<file path="src/rtl/mbscore_fetch.sv">
// Instruction-fetch stage for the MBScore multicycle controller.
// Holds PC and IR, runs a req/ack fetch against a variable-latency instruction
// memory, and applies the controller's sequencing strobes to form the next PC.
// A misaligned target or a memory that never answers parks the stage in a
// sticky error state that only reset clears.
module mbscore_fetch #(
    parameter int unsigned           DATA_WIDTH = 32,
    parameter int unsigned           ADDR_WIDTH = 32,
    parameter logic [ADDR_WIDTH-1:0] RESET_PC   = 32'h0,
    parameter logic [7:0]            TIMEOUT    = 8'd255
) (
    input  logic                  i_clk,
    input  logic                  i_rst,
    input  logic                  i_inst_re,
    input  logic                  i_next,
    input  logic                  i_jal_or_j,
    input  logic                  i_beq_or_bne,
    input  logic                  i_br_cond,
    input  logic                  i_jr,
    input  logic [ADDR_WIDTH-1:0] i_jr_target,
    input  logic                  i_hlt,
    input  logic                  i_resume,
    input  logic [DATA_WIDTH-1:0] i_imem_rdata,
    input  logic                  i_imem_ack,
    output logic                  o_imem_req,
    output logic [ADDR_WIDTH-1:0] o_imem_addr,
    output logic [DATA_WIDTH-1:0] o_inst,
    output logic [ADDR_WIDTH-1:0] o_pc,
    output logic [ADDR_WIDTH-1:0] o_pc_plus4,
    output logic                  o_inst_valid,
    output logic                  o_fetch_stall,
    output logic                  o_fetch_err,
    output logic                  o_halted
);

    typedef enum logic [1:0] {
        F_IDLE = 2'd0,
        F_REQ  = 2'd1,
        F_HALT = 2'd2,
        F_ERR  = 2'd3
    } fetch_state_t;

    localparam logic [ADDR_WIDTH-1:0] PC_STEP = ADDR_WIDTH'(3'd4);

    // Branch displacement: sign-extended 16-bit immediate scaled to bytes.
    function automatic logic [ADDR_WIDTH-1:0] branch_offset(input logic [DATA_WIDTH-1:0] ir);
        return {{(ADDR_WIDTH-18){ir[15]}}, ir[15:0], 2'b00};
    endfunction

    fetch_state_t          r_state;
    fetch_state_t          w_state_nxt;
    logic [ADDR_WIDTH-1:0] r_pc;
    logic [ADDR_WIDTH-1:0] r_pc_plus4;
    logic [ADDR_WIDTH-1:0] r_imem_addr;
    logic [DATA_WIDTH-1:0] r_inst;
    logic                  r_inst_valid;
    logic                  r_imem_req;
    logic                  r_fetch_stall;
    logic                  r_fetch_err;
    logic                  r_halted;
    logic                  r_flush;
    logic [7:0]            r_cnt;

    logic [ADDR_WIDTH-1:0] w_pc_d;
    logic                  w_active;
    logic                  w_halt_req;
    logic                  w_misalign;
    logic                  w_pc_we;
    logic                  w_timeout;
    logic                  w_start;
    logic                  w_ack_take;
    logic                  w_err_set;
    logic                  w_keep;

    // Next-PC selection; hlt freezes the PC and wins over every other strobe.
    always_comb begin
        w_pc_d = r_pc;
        if (i_next) begin
            if (i_hlt) begin
                w_pc_d = r_pc;
            end else if (i_jr) begin
                w_pc_d = i_jr_target;
            end else if (i_jal_or_j) begin
                w_pc_d = {r_pc_plus4[ADDR_WIDTH-1:28], r_inst[25:0], 2'b00};
            end else if (i_beq_or_bne && i_br_cond) begin
                w_pc_d = r_pc_plus4 + branch_offset(r_inst);
            end else begin
                w_pc_d = r_pc_plus4;
            end
        end else begin
            w_pc_d = r_pc;
        end
    end

    // Sequencing strobes only act while the stage is idle or fetching.
    always_comb begin
        w_active   = (r_state == F_IDLE) || (r_state == F_REQ);
        w_halt_req = w_active && i_next && i_hlt;
        w_misalign = w_active && i_next && !i_hlt && (w_pc_d[1:0] != 2'b00);
        w_pc_we    = w_active && i_next && !i_hlt && (w_pc_d[1:0] == 2'b00);
        w_timeout  = (r_cnt == TIMEOUT);
    end

    // Fetch FSM next-state; halt and misalignment pre-empt any fetch activity.
    always_comb begin
        w_state_nxt = r_state;
        w_start     = 1'b0;
        w_ack_take  = 1'b0;
        w_err_set   = 1'b0;
        case (r_state)
            F_IDLE: begin
                if (w_halt_req) begin
                    w_state_nxt = F_HALT;
                end else if (w_misalign) begin
                    w_state_nxt = F_ERR;
                    w_err_set   = 1'b1;
                end else if (i_inst_re) begin
                    w_state_nxt = F_REQ;
                    w_start     = 1'b1;
                end else begin
                    w_state_nxt = F_IDLE;
                end
            end
            F_REQ: begin
                if (w_halt_req) begin
                    w_state_nxt = F_HALT;
                end else if (w_misalign) begin
                    w_state_nxt = F_ERR;
                    w_err_set   = 1'b1;
                end else if (i_imem_ack) begin
                    w_state_nxt = F_IDLE;
                    w_ack_take  = 1'b1;
                end else if (w_timeout) begin
                    w_state_nxt = F_ERR;
                    w_err_set   = 1'b1;
                end else begin
                    w_state_nxt = F_REQ;
                end
            end
            F_HALT: begin
                if (i_resume) begin
                    w_state_nxt = F_IDLE;
                end else begin
                    w_state_nxt = F_HALT;
                end
            end
            F_ERR: begin
                w_state_nxt = F_ERR;
            end
            default: begin
                w_state_nxt = F_ERR;
                w_err_set   = 1'b1;
            end
        endcase
    end

    // Returned data is kept only if the PC has not moved since the request.
    always_comb begin
        w_keep = w_ack_take && !r_flush && !i_next;
    end

    // State register plus state-decoded status outputs, all registered.
    always_ff @(posedge i_clk or posedge i_rst) begin
        if (i_rst) begin
            r_state       <= F_IDLE;
            r_imem_req    <= 1'b0;
            r_fetch_stall <= 1'b0;
            r_halted      <= 1'b0;
            r_fetch_err   <= 1'b0;
        end else begin
            r_state       <= w_state_nxt;
            r_imem_req    <= (w_state_nxt == F_REQ);
            r_fetch_stall <= (w_state_nxt == F_REQ);
            r_halted      <= (w_state_nxt == F_HALT);
            r_fetch_err   <= r_fetch_err | w_err_set;
        end
    end

    // Wait counter and flush flag live only for the duration of one fetch.
    always_ff @(posedge i_clk or posedge i_rst) begin
        if (i_rst) begin
            r_cnt   <= 8'd0;
            r_flush <= 1'b0;
        end else if ((r_state == F_REQ) && (w_state_nxt == F_REQ)) begin
            r_cnt   <= r_cnt + 8'd1;
            r_flush <= r_flush | w_pc_we;
        end else begin
            r_cnt   <= 8'd0;
            r_flush <= 1'b0;
        end
    end

    // PC and its link value move together on every accepted next.
    always_ff @(posedge i_clk or posedge i_rst) begin
        if (i_rst) begin
            r_pc       <= RESET_PC;
            r_pc_plus4 <= RESET_PC + PC_STEP;
        end else if (w_pc_we) begin
            r_pc       <= w_pc_d;
            r_pc_plus4 <= w_pc_d + PC_STEP;
        end else begin
            r_pc       <= r_pc;
            r_pc_plus4 <= r_pc_plus4;
        end
    end

    // Fetch address is latched at request start and held for the whole fetch.
    always_ff @(posedge i_clk or posedge i_rst) begin
        if (i_rst) begin
            r_imem_addr <= RESET_PC;
        end else if (w_start) begin
            r_imem_addr <= w_pc_d;
        end else begin
            r_imem_addr <= r_imem_addr;
        end
    end

    // IR capture; inst_valid drops whenever PC and IR stop matching.
    always_ff @(posedge i_clk or posedge i_rst) begin
        if (i_rst) begin
            r_inst       <= {DATA_WIDTH{1'b0}};
            r_inst_valid <= 1'b0;
        end else if (w_keep) begin
            r_inst       <= i_imem_rdata;
            r_inst_valid <= 1'b1;
        end else if (w_start || w_pc_we) begin
            r_inst       <= r_inst;
            r_inst_valid <= 1'b0;
        end else begin
            r_inst       <= r_inst;
            r_inst_valid <= r_inst_valid;
        end
    end

    assign o_imem_req    = r_imem_req;
    assign o_imem_addr   = r_imem_addr;
    assign o_inst        = r_inst;
    assign o_pc          = r_pc;
    assign o_pc_plus4    = r_pc_plus4;
    assign o_inst_valid  = r_inst_valid;
    assign o_fetch_stall = r_fetch_stall;
    assign o_fetch_err   = r_fetch_err;
    assign o_halted      = r_halted;

endmodule

</file>
<file path="config.mk">
export PLATFORM = asap7
export DESIGN_NAME = mbscore_fetch
export DESIGN_NICKNAME = d
export VERILOG_FILES = /design/src/rtl/mbscore_fetch.sv
export SDC_FILE = /design/constraint.sdc
export NUM_CORES = 1
export LEC_CHECK = 0
export BUFFER_PORTS_ARGS = -buffer_cell BUFx2_ASAP7_75t_R
export CAP_MARGIN = 10
export CORE_ASPECT_RATIO = 1.1
export CORE_MARGIN = 0.5
export CORE_UTILIZATION = 35
export CORNER = WC
export CTS_BUF_LIST = BUFx2_ASAP7_75t_R BUFx4_ASAP7_75t_R BUFx8_ASAP7_75t_R
export DETAILED_ROUTE_END_ITERATION = 7
export GPL_TIMING_DRIVEN = 0
export PLACE_DENSITY_LB_ADDON = 0.2
export SETUP_SLACK_MARGIN = 30.0
export SYNTH_ARGS = -nofsm -noshare
export SYNTH_HDL_FRONTEND = slang
export SYNTH_SLANG_ARGS = --single-unit
export TNS_END_PERCENT = 5
</file>
<file path="constraint.sdc">
# times in ps, capacitances in fF
create_clock -name i_clk -period 870 [get_ports i_clk]
set_clock_uncertainty 15 [all_clocks]
set_input_delay 43.5 -clock i_clk [delete_from_list [all_inputs] [get_ports i_clk]]
set_output_delay 43.5 -clock i_clk [all_outputs]
set_load 2 [all_outputs]
</file>
==> results.md, run 1 <==
- Vias per cell: between 7 and 8
- GR Overflow Total: 0
- List of most frequent post-synthesis cells: INVx1 (158), DFFASRHQNx1 (141), AO21x1 (114)
- Ys async rst share: 100%
- Share of cells above drive strength 1: ~43%
- Reg2Reg Setup Slack: 26 ps
- Root Driver: BUFx8
- Gate count of the mapped netlist: 1249
- Leak pwr: 2400 nW
- H-tree depth: 4
- Slew Viols, Final: 0
- Comb pwr share: approximately 25%
- Ys flop type: DFFASRHQNx1
- First-pass GRT wire length: 7470 um
- Period utilization: 97.1%
- P_int: 0.198 mW
- RR Startpoint: o_inst[1]
- Synth unique cells: 42
- Effective utilization at floorplan: between 30% and 40%
- Register share of total power: 33.2%
- Via Count: 14.1k
- Crit Reg-Reg Endpoint: o_pc_plus4[27]
- Final weighted congestion in routability-driven placement: 0.602
- Detailed Routing Iterations Pass 1: 4
- DRT Wirelength: 5180 um
- Routed len/inst: 2.75 um
- Total clock sinks: 141
- Total negative setup slack: 0 ps
- Cell area after layout: 200 um2
- Largest net degree at the start of global routing: 43
- Count leader, synth: INVx1
- Die Footprint: between 500 and 600 um2
- Total of warnings raised by yosys: 1
- Mapped cell area: between 150 and 200 um2
- VDD IR max: 0.941 mV
- Max-cap violations: 0
- Fin. Hold Viols: 0
- Drt drc: 0
- Least-Margin Pin Slew: 185 ps
- Number of synthesized register bits: 141
- CTS Buf Count: 17
- Layout area overhead: 24.5%
- Std cell rows: 83
- CTS Buffer Depth: 2
- Pre-CTS setup slack: -33.1 ps
- Achievable frequency: 1180 MHz
- Worst-path clk slew: 27 ps
- GRT Total Usage: 12.4%
- ANT cells: 0
- Final WS setup: 25.5 ps
- Num ports: 208
- CP required: 923 ps
- Synth top area cells: DFFASRHQNx1 (33%), OA21x2 (6.4%), AO21x1 (6.2%)
- DRT iter0 DRCs: 325
- Synth top area share: roughly a third
- I/O Buffers: 206
- Die height: approximately 23 um
- Reg2Reg Depth: 14
- Crit start category: flop
- Switching part of the total power: 36.3%
- Detail Route Antenna Nets: 0
- Setup violations, final: 0
- Detailed Place HPWL: 4050 um
- Fin crit period: 844 ps
- Power, Total: 0.315 mW
- Clock network power share: 42.0%
- Core Util, Final: 43.8%
- Psw: around 0.11 mW
- Avg Cell Area, Syn: 0.129 um2
- Area post-placement: 188 um2
- Crit path arrival time: 898 ps
- Die width: 21.4 um
- Power Density: between 1500 and 2000 nW/um2
- Worst-Skew Late Latency: 100 ps
- Post-synthesis sequential area ratio: 33.3%
- RSZ-0062 raised after global routing: yes
- Crit Path Class: flop to flop
- CTS tree: built
- CP Launch Point: o_inst[1]
- CP Capture Type: flop
- Relative slew slack: 42.1%
- Net count reported at finish: roughly 1.8k
- Hold WC Path Type: input port to flop
- Status: complete, no violations
- Vias in the first global route: 12.5k
- Crit path to: o_pc_plus4[27]
- Cell taking the most area after synthesis: DFFASRHQNx1
- Core area: 456 um2
- Crit-path max FO: 6
-- layer usage --
metal	global-route usage (%)	share of wire, %	wire length (um)
M7	0	0	0
M6	0	0.039	2
M5	2.50	2.4	122
M4	3.55	9.3	483
M3	26.4	52	2680
M2	27.9	37	1900
-- critical path, stage by stage (launching register included) --
cell         delay (ps)
DFFASRHQNx1         106
BUFx3                42
OA211x2              58
BUFx3                31
NOR3x1               29
AND4x1               50
OR4x1                59
AND5x2               80
NAND2x2              20
OR5x1                68
BUFx6f               33
OR3x2                65
OR4x1                71
XNOR2x2              53
OA21x2               32
-- area by class of cell --
type	instances	area (um2)
Tie cell	141	6.17
Multi-Input combinational cell	856	93.4
Fill cell	2571	256
Timing Repair Buffer	298	22.7
Clock buffer	19	3.22
Clock inverter	13	1.95
Sequential cell	141	53.5
Tap cell	166	4.84
Buffer	92	7.10
Inverter	159	7.07
-- kinds of logic after synthesis --
group	after synthesis	synth area share, %
xor+xnor	55	5.50
simple gates	414	24.1
fa+ha+maj	7	0.618
other cells	1	0.0272
flops	141	33.3
buf+inv	251	8.73
compound gates	380	27.8
-- power groups by stage --
stage	Sequential, mW	Clock, mW	Combinational (mW)
after floorplan	0.107	0	0.0531
after global placement	0.108	0	0.0702
after detailed placement	0.107	0	0.0717
after CTS	0.105	0.134	0.0771
after global routing	0.105	0.140	0.0815
final	0.105	0.132	0.0782
-- metrics by stage --
step | hold slack (ps) | cells
5_1_grt | 5.43 | 1885
2_1_floorplan | 43.3 | 1389
3_5_place_dp | 56.8 | 1764
4_1_cts | 8.61 | 1878
6_report | 15.5 | 1885
3_3_place_gp | 68.9 | 1761
-- how the worst min path moves through the flow --
| stage | from | end | depth (start not counted) |
|---|---|---|---|
| detailed placement | i_rst | o_imem_addr[5] | 2 |
| global placement | i_imem_rdata[3] | o_inst[3] | 2 |
| finish | i_imem_rdata[1] | o_inst[1] | 4 |
| floorplan | i_imem_rdata[4] | o_inst[4] | 1 |
| CTS | i_imem_rdata[4] | o_inst[4] | 4 |
| global route | i_imem_rdata[18] | o_inst[18] | 4 |
-- state kept, by name (all words and copies together), names as in the netlist --
signal	flops
o_fetch_err	1
r_flush	1
o_pc	32
o_inst	32
o_imem_addr	32
r_state	2
o_halted	1
o_pc_plus4	30
r_cnt	8
o_fetch_stall	1
o_inst_valid	1
-- repair_timing --
action	in CTS	in global routing
cloned	0	0
pin swaps	17	15
endpoints found under the setup margin	10	10
hold buffers	72	0
resized for setup	8	7
endpoints found under the hold margin	63	0
setup buffers	10	7
-- cells in the final DEF (no fill, tap or decap), types with 10 or more instances in the layout --
cell / n
OR4x1: 21
AOI21x1: 27
BUFx2: 374
AND2x2: 66
INVx1: 155
BUFx8: 18
OR2x2: 29
AND4x1: 27
TIEHIx1: 141
XNOR2x2: 24
AO31x2: 12
DFFASRHQNx1: 141
AND3x1: 56
OAI21x1: 24
AO21x1: 114
AO221x1: 27
XOR2x2: 30
OR3x1: 45
NAND3x1: 10
NAND2x1: 104
NOR2x1: 30
OA211x2: 18
OA21x2: 101
Note: power is estimated with default switching activity, not from simulation.
==> run 2, diff against run 1 <==
==> constraint.sdc (replaced) <==
# times in ps, capacitances in fF
create_clock -name i_clk -period 1090 [get_ports i_clk]
set_clock_uncertainty 15 [all_clocks]
set_input_delay 54.5 -clock i_clk [delete_from_list [all_inputs] [get_ports i_clk]]
set_output_delay 54.5 -clock i_clk [all_outputs]
set_load 2 [all_outputs]
==> run 2 against run 1 <==
  * Fmax shrank 7.2%
  * Sequential share of layout area up 0.30 points
  * Combinational power down 21%
  * Register-to-register slack improved by 150 ps
  * Largest power group unchanged
  * Clock-buffer cell count did not move
  * Largest cell class unchanged
  * Global-route usage fell by 0.14 points
==> results.md, run 2 (same netlist as run 1, synthesis figures left out) <==
- Status: complete, no violations
- Power Density: 1270 nW/um2 (-20%)
- Reg2Reg Setup Slack: 180 ps (+154 ps)
- Achievable frequency: 1100 MHz (-7.2%)
- Clock network power share: 42.1% (about the same)
- Cell area after layout: 198 um2 (-1.1%)
- Routed len/inst: 2.79 um (+1.3%)
- Period utilization: 83.5% (-14 points)
- Drt drc: 0 (unchanged)
- H-tree depth: 4 (unchanged)
- Detailed Place HPWL: 4070 um (+0.70%)
- Worst-Skew Late Latency: 97 ps (-4 ps)
- CTS Buffer Depth: 2 (unchanged)
- Share of cells above drive strength 1: 41.5% (-1.4 points)
- Layout area overhead: 23.2%
- Power, Total: 0.251 mW (-21%)
- Detail Route Antenna Nets: 0 (unchanged)
- Root Driver: BUFx8
- Max-cap violations: 0 (unchanged)
- Placed Cells incl. Taps: 1765 (+0.057%)
- Register share of total power: 33.4% (+0.2 points)
- Least-Margin Pin Slew: 135 ps (-50.7 ps)
- Crit start category: flop
- Die Footprint: 503 um2 (unchanged)
- RSZ-0062 raised after global routing: no
- Num ports: 208 (unchanged)
- VDD IR max: 0.803 mV (-15%)
- Comb pwr share: 24.6% (-0.2 points)
- Die height: 23.5 um (unchanged)
- ANT cells: 0 (unchanged)
- P_int: 0.158 mW (-21%)
- Crit-path max FO: 7 (+1)
- Fin. Hold Viols: 0 (unchanged)
- Crit path arrival time: 963 ps (+65 ps)
- Net count reported at finish: 1761 (-1.2%)
- Commonest non-fill, non-tap cell in the layout: BUFx2
- First-pass GRT wire length: 7430 um (-0.62%)
- I/O Buffers: 206 (unchanged)
- Core area: 456 um2 (unchanged)
- Std cell rows: 83 (unchanged)
- Most frequent cells in the layout: BUFx2 (357), INVx1 (157), DFFASRHQNx1 (141), TIEHIx1 (141), AO21x1 (114)
- Largest net degree at the start of global routing: 39 (-9.3%)
- Total clock sinks: 141 (unchanged)
- Switching part of the total power: 36.1% (-0.17 points)
- Vias per cell: 7.53 (+0.96%)
- Vias in the first global route: 12.3k (-1.0%)
- Slew Viols, Final: 0 (unchanged)
- Die width: 21.4 um (unchanged)
- Fin crit period: 910 ps (+65.9 ps)
- Area post-placement: 188 um2 (about the same)
- CTS Buf Count: 17 (unchanged)
- Finished Layout Cells: 1864 (-1.1%)
- Relative slew slack: 57.9% (+16 points)
- CTS tree: built
- CP Capture Type: flop
- Leak pwr: 2350 nW (-1.8%)
- DRT Wirelength: 5190 um (+0.21%)
- Effective utilization at floorplan: 35.2% (unchanged)
- Hold WC Path Type: input port to asynchronous set/reset pin
- Psw: 0.0905 mW (-21%)
- DRT iter0 DRCs: 334 (+2.8%)
- Worst-path clk slew: 29 ps (+2 ps)
- Via Count: 14.0k (-0.16%)
- Crit Path Class: flop to flop
- CP required: 1142 ps (+219 ps)
- GRT Total Usage: 12.3% (-0.14 points)
- Final weighted congestion in routability-driven placement: 0.609 (+1.1%)
- GR Overflow Total: 0 (unchanged)
- Setup violations, final: 0 (unchanged)
- Detailed Routing Iterations Pass 1: 4 (unchanged)
-- run 2: cell types whose count changed in the layout (fill, tap and decap cells not counted), moves of 2 or more --
cell,delta
AND3x1,+2
INVx1,+2
BUFx3,-3
BUFx16f,+2
AND3x2,-2
INVx2,-4
BUFx2,-17
INVx3,+2
-- run 2: worst max-delay path, stage by stage (launching register included) --
cell and delay (ps):
DFFASRHQNx1 117, NOR2x1 40, FAx1 57, XNOR2x2 69, XNOR2x2 44, AO211x2 38, OA211x2 56, AND5x1 76
NAND2x1 28, OR5x1 64, BUFx3 43, OR3x1 70, OR4x1 76, XNOR2x2 53, OA21x2 32
-- run 2: final timing paths --
kind	end	cells after the start	startpoint
max	o_pc_plus4[27]	14	o_pc_plus4[2]
min	o_imem_addr[2]	4	i_rst
max reg2reg	o_pc_plus4[27]	14	o_pc_plus4[2]
min reg2reg	o_pc[28]	1	o_pc[28]
max in group asynchronous	o_inst[26]	6	i_rst
min in group i_clk	o_imem_addr[0]	3	i_jr_target[0]
-- run 2: layout make-up --
class / count / area, um2
buffer: 92 / 7.04
clock buffer: 19 / 3.22
clock inverter: 13 / 1.76
fill: 2501 / 259
inverter: 159 / 7.01
multi-input combinational: 856 / 93.0
sequential: 141 / 53.5
tap: 166 / 4.84
tie: 141 / 6.17
timing repair buffer: 277 / 21.2
-- run 2: routing by layer --
| metal | global-route usage (%) | wire length (um) | vias up |
|---|---|---|---|
| M6 | 0 | 0 | 0 |
| M5 | 2.58 | 123 | 0 |
| M2 | 28.0 | 1940 | 7933 |
| M7 | 0 | 0 | - |
| M3 | 26.3 | 2690 | 935 |
| M4 | 2.56 | 440 | 140 |
| M1 | - | - | 5034 |
-- run 2: power by group through the flow --
stage / combinational [mW] / sequential, mW / clock (mW)
after global placement: 0.0564 / 0.0864 / 0
after CTS: 0.0610 / 0.0836 / 0.107
after floorplan: 0.0427 / 0.0859 / 0
after detailed placement: 0.0578 / 0.0856 / 0
after global routing: 0.0641 / 0.0836 / 0.111
final: 0.0615 / 0.0836 / 0.105
-- run 2: timing repair --
action	4_1_cts	5_1_grt
setup buffers	0	0
resized for setup	0	0
hold buffers	65	2
endpoints found under the hold margin	51	2
-- run 2: stage by stage --
step | hold slack, ps | util (%) | setup TNS (ps) | worst slack, ps
global route | 4.53 | 43.3 | 0 | 152
finish | 11.9 | 43.3 | 0 | 180
global placement | 69.4 | 40.9 | -167 | -167
detailed placement | 65.6 | 41.2 | 0 | 188
CTS | 0.0666 | 43.3 | 0 | 179
floorplan | 54.3 | - | 0 | 164
==> run 3, diff against run 2 <==
--- a/config.mk
+++ b/config.mk
@@ -5,6 +5,7 @@
 export SDC_FILE = /design/constraint.sdc
 export NUM_CORES = 1
 export LEC_CHECK = 0
+export ABC_AREA = 1
 export BUFFER_PORTS_ARGS = -buffer_cell BUFx2_ASAP7_75t_R
 export CAP_MARGIN = 10
 export CORE_ASPECT_RATIO = 1.1
==> constraint.sdc (replaced) <==
# times in ps, capacitances in fF
create_clock -name i_clk -period 830 [get_ports i_clk]
set_clock_uncertainty 15 [all_clocks]
set_input_delay 41.5 -clock i_clk [delete_from_list [all_inputs] [get_ports i_clk]]
set_output_delay 41.5 -clock i_clk [all_outputs]
set_load 2 [all_outputs]
==> run 3 against run 2 <==
  * Sequential power grew to 3.7 times the previous value
  * Routed wire length shrank 3.6%
  * Clock power grew 28%
  * Largest power group is now combinational logic
  * Fmax grew 17%
  * Largest cell class unchanged
  * Sequential cell count is the same
  * Critical path type unchanged
  * Setup slack lost 130 ps
==> results.md, run 3 <==
- DRT iter0 DRCs: 198 (-41%)
- Mapped cell area: 172 um2 (+6.8%)
- Area of the multi-input gates: 99.4 um2 (+6.9%)
- M3 WL: 2580 um (-4.2%)
- Drt drc: 0 (unchanged)
- Slew Viols, Final: 0 (unchanged)
- Setup violations, final: 0 (unchanged)
- Ys async rst share: 100% (unchanged)
- Psw: 0.729 mW (+710%)
- CTS Buf Count: 17 (unchanged)
- Synth unique cells: 42 (unchanged)
- Max-cap violations: 0 (unchanged)
- RSZ-0062 raised after global routing: yes
- Crit path arrival time: 824 ps (-138 ps)
- H-tree depth: 4 (unchanged)
- M4 WL post-DR: 382 um (-13%)
- Worst-Skew Late Latency: 96 ps (about the same)
- DRT Wirelength: 5010 um (-3.6%)
- CP Capture Type: flop
- Routed len/inst: 2.40 um (-14%)
- Switching part of the total power: 49.3% (+13 points)
- Die width: 22.1 um (+3.2%)
- List of most frequent post-synthesis cells: INVx1 (281), NOR2x1 (214), DFFASRHQNx1 (141)
- Count leader, synth: INVx1
- CTS Buffer Depth: 2 (unchanged)
- Final weighted congestion in routability-driven placement: 0.592 (-2.8%)
- Relative slew slack: 59.1% (+1.2 points)
- Number of synthesized register bits: 141 (unchanged)
- Layout area overhead: 22.5%
- Via Count: 14.1k (+0.60%)
- Register share of total power: 21.0% (-12 points)
- Post-synthesis sequential area ratio: 31.2% (-2.1 points)
- Power, Total: 1.48 mW (+490%)
- Power Density: 7030 nW/um2 (+460%)
- I/O Buffers: 207 (+0.49%)
- Cell taking the most area after synthesis: DFFASRHQNx1
- Net count reported at finish: 1983 (+13%)
- Most frequent cells in the layout: BUFx2 (356), INVx1 (278), NOR2x1 (214)
- Vias per cell: 6.76 (-10%)
- Share of cells above drive strength 1: 32.1% (-9.4 points)
- Synth top area cells: DFFASRHQNx1 (31%), NOR2x1 (11%), AOI21x1 (7.5%)
- Crit Path Class: flop to flop
- Worst-path clk slew: 28 ps (about the same)
- Detailed Routing Iterations Pass 1: 4 (unchanged)
- Num ports: 208 (unchanged)
- Die height: 24.2 um (+3.2%)
- Commonest non-fill, non-tap cell in the layout: BUFx2
- Reg area: 53.5 um2 (unchanged)
- Total of warnings raised by yosys: 1 (unchanged)
- Achievable frequency: 1290 MHz (+17%)
- M2 WL: 1930 um (-0.26%)
- Std cell rows: 85 (+2.4%)
- Core Util, Final: 43.5% (+0.12 points)
- P_int: 0.747 mW (+370%)
- Gate count of the mapped netlist: 1452 (+16%)
- GR Overflow Total: 0 (unchanged)
- Clock network power share: 9.0% (-33 points)
- Avg Cell Area, Syn: 0.118 um2 (-8.1%)
- Detail Route Antenna Nets: 0 (unchanged)
- GRT Total Usage: 11.4% (-0.87 points)
- Hold WC Path Type: input port to flop
- Effective utilization at floorplan: 35.5% (+0.30 points)
- Vias in the first global route: 12.9k (+4.4%)
- Finished Layout Cells: 2090 (+12%)
- CP required: 878 ps (-264 ps)
- Fillers: 2630 (+5.2%)
- Total clock sinks: 141 (unchanged)
- Largest net degree at the start of global routing: 51 (+31%)
- CTS tree: built
- Die Footprint: 535 um2 (+6.5%)
- Status: complete, no violations
- Period utilization: 93.5% (+10 points)
- Least-Margin Pin Slew: 131 ps (-3.85 ps)
- Leak pwr: 2050 nW (-13%)
- Crit-path max FO: 6 (-1)
- Comb pwr share: 70.0% (+45 points)
- Ys flop type: DFFASRHQNx1
- Core area: 483 um2 (+5.9%)
- Detailed Place HPWL: 4100 um (+0.61%)
- Synth top area share: 31.2% (-2.1 points)
- ANT cells: 0 (unchanged)
- Crit start category: flop
- Fin. Hold Viols: 0 (unchanged)
- Root Driver: BUFx8
- First-pass GRT wire length: 7400 um (-0.43%)
- VDD IR max: 2.25 mV (+180%)
- Placed Cells incl. Taps: 1972 (+12%)
- Fin crit period: 776 ps (-134 ps)
==> run 3: cell count changes after synthesis, moves of 41 or more <==
cell | previous run | this run
OAI21x1 | 24 | 93
NOR2x1 | 31 | 214
AOI21x1 | 27 | 110
AND3x1 | 58 | 17
INVx1 | 158 | 281
OR3x1 | 46 | 4
OA21x2 | 101 | 55
==> run 3: per-stage QoR <==
step                      TNS [ps]  hold WS, ps  cell area [um2]  setup slack (ps)
after floorplan                  0         37.1              178              53.9
after global placement       -51.8         62.8              198             -15.2
after CTS                        0        0.616              209              35.9
after detailed placement     -89.2         52.9              199             -20.5
after global routing             0        0.166              210              17.1
final                            0         3.88              210              54.1
==> run 3: cells by family after synthesis <==
logic type,synth area share (%)
AND/OR/NAND/NOR,24.6
AO/OA/AOI/OAI,27.5
buffers and inverters,10.8
flip-flops,31.2
XOR/XNOR,5.81
adder cells (fa/ha/maj),0.119
other,0.0255
==> run 3: power by group through the flow <==
stage	combinational (mW)	sequential, mW	clock (mW)
2_1_floorplan	0.826	0.305	0
3_3_place_gp	1.01	0.317	0
3_5_place_dp	1.02	0.316	0
4_1_cts	1.04	0.311	0.135
5_1_grt	1.09	0.315	0.141
6_report	1.03	0.310	0.134
==> run 3: final timing paths <==
check / startpoint / end / slack [ps] / depth (start not counted)
min reg2reg: o_pc[28] / o_pc[28] / 71 / 1
max: o_pc_plus4[3] / o_pc_plus4[27] / 54 / 17
max in group asynchronous: i_rst / o_imem_addr[22] / 563 / 8
min in group asynchronous: i_rst / o_inst[9] / 29 / 5
min: i_jr_target[0] / o_imem_addr[0] / 4 / 3
max reg2reg: o_pc_plus4[3] / o_pc_plus4[27] / 54 / 17
==> run 3: repair_timing <==
| action | 4_1_cts | 5_1_grt |
|---|---|---|
| endpoints found under the hold margin | 62 | 0 |
| setup buffers | 5 | 11 |
| setup endpoints to repair | 17 | 10 |
| pin swaps | 1 | 6 |
| resized for setup | 2 | 0 |
| hold buffers | 70 | 0 |
==> run 3: routing by layer <==
layer / part of all wire [%] / global-route usage (%)
M5: 2.3 / 2.28
M4: 7.6 / 2.23
M6: 0 / 0
M3: 51 / 24.4
M2: 39 / 26.2
M7: 0 / 0
==> run 3: cell type report <==
type,count,area share (%)
timing repair buffer,296,10.7
inverter,287,6.07
sequential,141,25.4
multi-input combinational,948,47.3
tap,170,2.36
clock inverter,11,0.687
buffer,75,2.83
tie,141,2.94
clock buffer,21,1.60
==> run 3: critical path: stages, from the launching register on <==
cell and delay [ps]:
DFFASRHQNx1 105, INVx2 34, FAx1 62, INVx1 35, XOR2x2 47, AOI21x1 25, OAI22x1 34, NAND2x1 44
NOR2x1 30, NAND2x1 42, NOR2x2 36, NAND2x2 36, NOR2x2 38, NAND3x2 43, NOR2x2 41, NAND2x1 35
AOI21x1 22, OAI21x1 14
